--- config.mk ---
export PLATFORM = ihp-sg13g2
export DESIGN_NAME = imem_cache
export DESIGN_NICKNAME = d
export VERILOG_FILES = /design/src/rtl/imem_cache_pkg.sv /design/src/rtl/icache_line_store.sv /design/src/rtl/imem_cache.sv
export SDC_FILE = /design/constraint.sdc
export NUM_CORES = 2
export LEC_CHECK = 0
export BUFFER_PORTS_ARGS = -buffer_cell sg13g2_buf_2
export CORE_MARGIN = 30
export CORE_UTILIZATION = 55
export DETAILED_ROUTE_END_ITERATION = 12
export GPL_ROUTABILITY_DRIVEN = 0
export PLACE_DENSITY = 0.7
export SLEW_MARGIN = 15
export SYNTH_ARGS = -nofsm -noshare
export SYNTH_HDL_FRONTEND = slang
export SYNTH_SLANG_ARGS = --single-unit
--- constraint.sdc ---
create_clock -name clk -period 5.48 [get_ports clk]
set_input_delay 1.644 -clock clk [delete_from_list [all_inputs] [get_ports clk]]
set_output_delay 1.644 -clock clk [all_outputs]
set_load 0.05 [all_outputs]
--- src/rtl/imem_cache_pkg.sv ---
// rtl/imem_cache_pkg.sv - shared FSM encoding, address-split width helpers and NOP word
package imem_cache_pkg;

  typedef enum logic [1:0] {
    ST_IDLE = 2'd0,
    ST_FILL = 2'd1,
    ST_DONE = 2'd2
  } state_t;

  localparam logic [31:0] NOP = 32'h0000_0000;

  function automatic int off_w(input int words_per_line);
    return $clog2(words_per_line);
  endfunction

  function automatic int idx_w(input int lines);
    return $clog2(lines);
  endfunction

  // Byte-offset bits [1:0] are never part of the tag.
  function automatic int tag_w(input int lines, input int words_per_line);
    return 30 - $clog2(lines) - $clog2(words_per_line);
  endfunction

endpackage

--- src/rtl/icache_line_store.sv ---
// rtl/icache_line_store.sv - flop-based valid/tag/data arrays with combinational read
// and a single synchronous write port; only the valid bits are cleared by reset.
module icache_line_store
  import imem_cache_pkg::*;
#(
  parameter int LINES          = 16,
  parameter int WORDS_PER_LINE = 4,
  parameter int OW             = off_w(WORDS_PER_LINE),
  parameter int IW             = idx_w(LINES),
  parameter int TW             = tag_w(LINES, WORDS_PER_LINE)
) (
  input  logic          clk,
  input  logic          reset,
  input  logic [IW-1:0] rd_index,
  input  logic [OW-1:0] rd_offset,
  output logic          rd_valid,
  output logic [TW-1:0] rd_tag,
  output logic [31:0]   rd_data,
  input  logic [IW-1:0] wr_line,
  input  logic [OW-1:0] wr_word,
  input  logic          wr_data_en,
  input  logic [31:0]   wr_data,
  input  logic          tag_we,
  input  logic [TW-1:0] wr_tag,
  input  logic          valid_set,
  input  logic          valid_clr
);

  logic [LINES-1:0] valid_q;
  logic [TW-1:0]    tag_q  [LINES];
  logic [31:0]      data_q [LINES][WORDS_PER_LINE];

  always_ff @(posedge clk) begin
    if (reset) begin
      valid_q <= '0;
    end else if (valid_clr) begin
      valid_q[wr_line] <= 1'b0;
    end else if (valid_set) begin
      valid_q[wr_line] <= 1'b1;
    end
  end

  always_ff @(posedge clk) begin
    if (wr_data_en) begin
      data_q[wr_line][wr_word] <= wr_data;
    end
    if (tag_we) begin
      tag_q[wr_line] <= wr_tag;
    end
  end

  assign rd_valid = valid_q[rd_index];
  assign rd_tag   = tag_q[rd_index];
  assign rd_data  = data_q[rd_index][rd_offset];

endmodule

--- src/rtl/imem_cache.sv ---
// rtl/imem_cache.sv - direct-mapped read-only instruction cache, zero-wait hits, line fill on miss.
// Optional IMEM_CACHE_STATS_EN adds saturating hit_count/miss_count outputs.
module imem_cache
  import imem_cache_pkg::*;
#(
  parameter int LINES                = 16,
  parameter int WORDS_PER_LINE       = 4,
  parameter int RESET_VECTOR_PRELOAD = 0
) (
  input  logic        clk,
  input  logic        reset,
  input  logic [31:0] cpu_raddr,
  output logic [31:0] cpu_rdata,
  output logic        stall,
  output logic        mem_req,
  output logic [31:0] mem_addr,
  input  logic        mem_ack,
  input  logic [31:0] mem_rdata
`ifdef IMEM_CACHE_STATS_EN
  ,
  output logic [31:0] hit_count,
  output logic [31:0] miss_count
`endif
);

  localparam int OW = off_w(WORDS_PER_LINE);
  localparam int IW = idx_w(LINES);
  localparam int TW = tag_w(LINES, WORDS_PER_LINE);

  logic [OW-1:0] cpu_off;
  logic [IW-1:0] cpu_idx;
  logic [TW-1:0] cpu_tag;

  assign cpu_off = cpu_raddr[2 +: OW];
  assign cpu_idx = cpu_raddr[2+OW +: IW];
  assign cpu_tag = cpu_raddr[31 -: TW];

  // Byte-lane bits and the reserved preload parameter carry no function.
  logic unused_bits;
  assign unused_bits = ^{cpu_raddr[1:0], 32'(RESET_VECTOR_PRELOAD)};

  state_t        state, state_nx;
  logic [TW-1:0] miss_tag;
  logic [IW-1:0] miss_index;
  logic [OW-1:0] wc;

  logic          rd_valid;
  logic [TW-1:0] rd_tag;
  logic [31:0]   rd_data;

  logic          hit;
  logic          miss_start;
  logic [IW-1:0] wr_line;
  logic          wr_data_en;
  logic          tag_we;
  logic          valid_set;
  logic          valid_clr;

  icache_line_store #(
    .LINES          (LINES),
    .WORDS_PER_LINE (WORDS_PER_LINE),
    .OW             (OW),
    .IW             (IW),
    .TW             (TW)
  ) u_store (
    .clk        (clk),
    .reset      (reset),
    .rd_index   (cpu_idx),
    .rd_offset  (cpu_off),
    .rd_valid   (rd_valid),
    .rd_tag     (rd_tag),
    .rd_data    (rd_data),
    .wr_line    (wr_line),
    .wr_word    (wc),
    .wr_data_en (wr_data_en),
    .wr_data    (mem_rdata),
    .tag_we     (tag_we),
    .wr_tag     (miss_tag),
    .valid_set  (valid_set),
    .valid_clr  (valid_clr)
  );

  always_comb begin
    state_nx   = state;
    hit        = 1'b0;
    stall      = 1'b1;
    cpu_rdata  = NOP;
    mem_req    = 1'b0;
    mem_addr   = 32'h0;
    miss_start = 1'b0;
    wr_line    = miss_index;
    wr_data_en = 1'b0;
    tag_we     = 1'b0;
    valid_set  = 1'b0;
    valid_clr  = 1'b0;

    case (state)
      ST_IDLE: begin
        hit = rd_valid && (rd_tag == cpu_tag);
        if (hit) begin
          stall     = 1'b0;
          cpu_rdata = rd_data;
        end else begin
          // Invalidate up front so a partially filled line can never hit.
          miss_start = 1'b1;
          wr_line    = cpu_idx;
          valid_clr  = 1'b1;
          state_nx   = ST_FILL;
        end
      end
      ST_FILL: begin
        mem_req  = 1'b1;
        mem_addr = {miss_tag, miss_index, wc, 2'b00};
        if (mem_ack) begin
          wr_data_en = 1'b1;
          if (wc == OW'(WORDS_PER_LINE - 1)) begin
            tag_we    = 1'b1;
            valid_set = 1'b1;
            state_nx  = ST_DONE;
          end
        end
      end
      ST_DONE: begin
        state_nx = ST_IDLE;
      end
      default: begin
        state_nx = ST_IDLE;
      end
    endcase
  end

  always_ff @(posedge clk) begin
    if (reset) begin
      state <= ST_IDLE;
      wc    <= '0;
    end else begin
      state <= state_nx;
      if (miss_start) begin
        wc <= '0;
      end else if (wr_data_en) begin
        wc <= wc + OW'(1);
      end
    end
  end

  always_ff @(posedge clk) begin
    if (!reset && miss_start) begin
      miss_tag   <= cpu_tag;
      miss_index <= cpu_idx;
    end
  end

`ifdef IMEM_CACHE_STATS_EN
  always_ff @(posedge clk) begin
    if (reset) begin
      hit_count  <= 32'h0;
      miss_count <= 32'h0;
    end else begin
      if (hit && (hit_count != 32'hFFFF_FFFF)) begin
        hit_count <= hit_count + 32'd1;
      end
      if (miss_start && (miss_count != 32'hFFFF_FFFF)) begin
        miss_count <= miss_count + 32'd1;
      end
    end
  end
`endif

endmodule

* Word-level counts from Yosys, hierarchy flattened
Memories as Yosys holds them, arrays and structs flattened. Cells that the tools add are included.
Word-level totals: memories kept 2, input port bits 67, word-level logic and storage cells 67, flip-flop bits (word level) 48, memory bits (writable) 2432, output and inout bits 66
Memory list:
- u_store.data_q | depth 16, width 128, read ports 1, clocked after memory_dff 0, write ports 1, line icache_line_store.sv:31 | logic [31:0] data_q [LINES][WORDS_PER_LINE];
- u_store.tag_q | depth 16, width 24, read ports 1, clocked after memory_dff 0, write ports 1, line icache_line_store.sv:30 | logic [TW-1:0] tag_q [LINES];
Operators by class: reduce and logical (&&, ||, !) cells 9, bitwise operators 5, muxes and demuxes 33, equality and inequality tests 6, magnitude comparators 6, add/sub/neg operators 1
Operators by type and width (count):
- 32-bit two-way mux | 6
- 128-bit two-way mux | 1
- 32-bit binary-select mux with 2-bit select | 1
- 32-bit demux with 2-bit select | 1
- 16-bit two-way mux | 2
- 24-bit == test | 1
- 16-bit AND | 1
- 16-bit inverter | 1
- 16-bit bitwise OR | 1
- 1-bit two-way mux | 14
- 4-bit by 5-bit < comparator with 1-bit output (second input constant) | 2
- 4-bit two-way mux | 2
- 3-bit >= comparator (second input constant) | 2
- 2-bit two-way mux | 3
- 2-bit != test (second input constant) | 3
- 2-bit inverter with 3-bit output | 2
- 1-bit binary-select mux with 4-bit select | 1
- 1-bit demux with 4-bit select | 1
- 4-bit by 1-bit >= comparator with 1-bit output (second input constant) | 1
- 1-bit logical AND | 4
- 2-bit case mux with 2 select lines | 1
- 3-bit by 1-bit < comparator with 1-bit output (second input constant) | 1
- 3-bit AND reduction | 1
- 2-bit by 1-bit adder with 2-bit output (second input constant) | 1
- 6 further kinds | 6

* Logic depth before layout (Yosys ltp)
depth after elaboration 12, mapped depth 15, depth with buffers taken out 8

* By module
A second synthesis with hierarchy kept.
Second synthesis, totals: cell total of the unflattened synthesis 7341, area, all modules 215605.6 µm²
Modules (own cells, without submodules):
- icache_line_store | cells each 7137, area each 211897.0 µm², seq. area each 119924.6 µm², instances 1
- imem_cache | cells each 204, area each 3708.6 µm², seq. area each 1567.6 µm², instances 1

* Worst setup path after synthesis
No wires, ideal clock.
path kind input to output, from input port cpu_raddr[6], to output port cpu_rdata[17], stages 12, data arrival time 3375 ps, buffers on the path 4, required time 3836 ps, slack 461 ps, path through buf_16 > buf_16 > mux4_1 > mux2_1 > a221oi_1 > xor2_1 > nand4_1 > nor4_1 > nand4_1 > buf_4 > buf_4 > nor2b_1
Between the ends: cells in the longest elaborated chain, start to end 6, elaborated cells on any way between the ends 11, classes of those cells 1 x eq/ne; 7 x mux; 1 x reduce/logical; 2 x memory
Ends and longest elaborated chain:
- start: declaration | line imem_cache.sv:12 | input logic [31:0] cpu_raddr,
- memory read 16 x 128 bit
- 32-bit binary-select mux with 2-bit select | line icache_line_store.sv:54 | assign rd_data = data_q[rd_index][rd_offset];
- 32-bit two-way mux (not written as such) (2 in series) | line icache_line_store.sv:54
- 32-bit two-way mux * | line imem_cache.sv:100 | if (hit) begin
- 32-bit two-way mux * | line imem_cache.sv:97 | case (state)
- end: declaration | line imem_cache.sv:13 | output logic [31:0] cpu_rdata,
Mark *: on every way between the ends. The rest lies on a longest branch, timed or not. The select of a mux whose other input is x is not followed.

* Worst setup path after layout
from input port cpu_raddr[6], to output port cpu_rdata[31]
The elaborated chain is that of the path after synthesis.

==> reports/metrics.csv <==
metric;value;unit
outcome;finished, violations left;
failing checks;max-fanout violations, negative setup slack;
Tapcell Cnt;0;
Area growth syn-to-layout;19.35;%
DRT antenna net count;0;
final setup margin;-0.2026;ns
register area share after synthesis;58.12;%
initial antenna violation count;2;
die area;0.4576;mm^2
hold crit path type;reg -> reg;
CTS Hold Bufs;0;
vias in the first global route;82730;
Nets;12420;
crit path buf inv count;8;
Crit path largest cell delay;0.40;ns
Worst VDD drop;0.01349;V
fin crit share;103.7;%
routed via count;80540;
CP max FO;8;
synth warn;1;
CP arrival;4.04;ns
fraction of layout cells with a size suffix above 1;6.675;%
Clock transition at path regs;0.02;ns
initial core utilization;55.09;%
Hold Path End;u_store.data_q[10][49];
clock share of power;36.3;%
Core Box Area;0.3794;mm^2
Num Clock Sinks;2480;
min-delay src;u_store.data_q[10][49];
gr ovfl total;0;
GRT Total Usage;13.56;%
Final Hold Viols;0;
fin util;65.75;%
Iter 0 DRT Violations;5118;
design area;0.2495;mm^2
Synth cell types;36;
Synth top area share;58.12;%
DRT Pass-1 Iters;7;
PD cells;179.3;mW/mm^2
CTS tree;done;
chip height;676.5;um
min Tclk post-route;5.683;ns
Hold WS;0.2802;ns
Synth Cell Area;0.2090;mm^2
largest net degree at the start of global routing;17;
Worst Setup Start Kind;primary input;
Slowest cell on crit path;nand4_1;
CP delay by family, top;buffers and inverters;
area leader, netlist;dfrbpq_1;
Slew Viols, Final;0;
total of max-cap violations;0;
Seq cells post-synth;2480;
Hold Path Depth;2;
Logic pwr share;5.6;%
crit end category;primary output;
Place WS;-0.8297;ns
Post-DP Area;0.2301;mm^2
Least-Margin Pin Slew;0.8755;ns
R2R Setup Slk;2.30;ns
row cnt;163;
worst endpoint required time;3.84;ns
Rel. slew slack;65.08;%
drt drc;0;
die width;676.5;um
WL/cell;40.19;um
Synth Flop Type;dfrbpq_1;
fill count;16810;
IO Port Bufs;128;
drt total wl;496.8;mm
Pint;37.48;mW
Mapped Cells;9013;
Clk Tree Root Cell;buf_16;
critical path class;in -> out;
Avg Inst Size Synth;23.19;um^2
FF-to-FF End;u_store.data_q[11][100];
Pleak;9853;nW
Clk Latency, worst-skew pair;0.47;ns
top cells by area, synth;dfrbpq_1, mux4_1, mux2_1;
CP Cell Sequence;buf_16 -> buf_16 -> buf_8 -> mux4_1 -> nand2b_1 -> nand3_1 -> a221oi_1 -> buf_2 -> a22oi_1 -> nor3_2 -> nand4_1 -> buf_8 -> buf_4 -> buf_16 -> nor2b_2 -> buf_8;
final setup fails;33;
Sw Pwr;7.234;mW
Sw Share;16.18;%
I/O pin total;133;
clk buf depth;4;
H-tree Lvls;6;
Layout Skew;0.01251;ns
total CTS buffers;391;
dpl hpwl;372.4;mm
max-fanout violation count;2;
first-pass GRT wire length;708.9;mm
Via density;6.516;
max frequency;176.0;MHz
reg2reg path depth;11;
RSZ-0062 raised after global routing;true;
register share of total power;58.2;%
Reg-to-Reg Start;state[0];
[synthesized netlist by cell type (all sizes together), types with 3 or more instances]
library cell and n:
o21ai 1587, nand4 8, mux2 951, nor2 43, xor2 7, dfrbpq 2480, nand2b 17, nand2 1732
and4 5, a22oi 10, nor3 20, nor4 30, mux4 762, xnor2 29, or2 3, and2 53
a21o 3, nor2b 27, a221oi 5, nand3b 3, inv 36, buf 1069, a21oi 90, nand3 38
[how the worst max path moves through the flow]
stage | end | slack, ns | depth (start not counted) | from
floorplan | cpu_rdata[17] | 0.46 | 12 | cpu_raddr[6]
global placement | cpu_rdata[31] | -0.72 | 15 | cpu_raddr[6]
detailed placement | cpu_rdata[31] | -0.83 | 17 | cpu_raddr[6]
CTS | cpu_rdata[18] | -0.21 | 15 | cpu_raddr[6]
global route | cpu_rdata[18] | -0.36 | 16 | cpu_raddr[6]
finish | cpu_rdata[31] | -0.20 | 16 | cpu_raddr[6]
[metrics by stage]
step	power [mW]	cells	setup TNS (ns)
after floorplan	27.86	11490	0
after global placement	28.52	11950	-18.67
after detailed placement	28.61	11950	-22.61
after CTS	44.60	12360	-5.863
after global routing	45.52	12360	-10.47
final	44.72	12360	-3.832
[what timing repair did]
item	in CTS	in global routing
setup buffers	9	5
gates resized for setup	131	11
endpoints found under the setup margin	33	33
pin swaps	14	3
[registers in the layout, indices dropped and copies added, names as in the netlist]
signal	count
miss_index	4
miss_tag	24
state	2
u_store.data_q	2048
u_store.tag_q	384
u_store.valid_q	16
wc	2
[layout make-up]
type                       instances  area [um^2]  share of cell area (%)
multi-input combinational       5426        77320                   30.99
timing repair buffer            1534        14250                   5.713
antenna                            1        5.443                0.002182
tie                             2482        18010                   7.221
clock buffer                     401        18190                   7.291
inverter                          36        201.4                 0.08073
sequential                      2480       121500                   48.70
[routing by layer]
layer / up-vias / GRT usage [%] / routed length, um
Metal3: 2751 / 22.35 / 223500
Metal4: 107 / 0.5698 / 22960
Metal1: 38940 / - / -
Metal2: 38750 / 32.10 / 248900
Metal5: - / 0.1058 / 1518
[power by group through the flow]
stage,logic (mW),clock network [mW],registers [mW]
2_1_floorplan,1.79,0,26.1
3_3_place_gp,2.35,0,26.2
3_5_place_dp,2.40,0,26.2
4_1_cts,2.43,16.2,26.0
5_1_grt,2.68,16.8,26.1
6_report,2.49,16.2,26.0
[cells in the final DEF (no fill, tap or decap), types with 43 or more instances in the layout]
| master | instances |
|---|---|
| o21ai_1 | 1587 |
| mux2_1 | 950 |
| nand2_1 | 1732 |
| mux4_1 | 762 |
| dfrbpq_1 | 2480 |
| buf_16 | 418 |
| and2_1 | 53 |
| a21oi_1 | 80 |
| buf_4 | 43 |
| buf_2 | 209 |
| buf_1 | 1156 |
| tiehi | 2480 |
| buf_8 | 109 |
[cell families after synthesis]
family / Yosys count / share of synthesized area [%]
AND/OR/NAND/NOR: 1982 / 7.121
multiplexers: 1713 / 22.15
other: 2 / 0.006944
flip-flops: 2480 / 58.12
XOR/XNOR: 36 / 0.2500
AO/OA/AOI/OAI: 1695 / 7.409
buffers and inverters: 1105 / 4.943
[worst register-to-register path: cells and delay by family, from the launching register on]
kind | cells | stage delay (ns)
AO/OA/AOI/OAI | 1 | 0.14
flip-flops | 1 | 0.22
buffers and inverters | 6 | 1.49
AND/OR/NAND/NOR | 4 | 1.18
(Power assumes the default switching activity.)
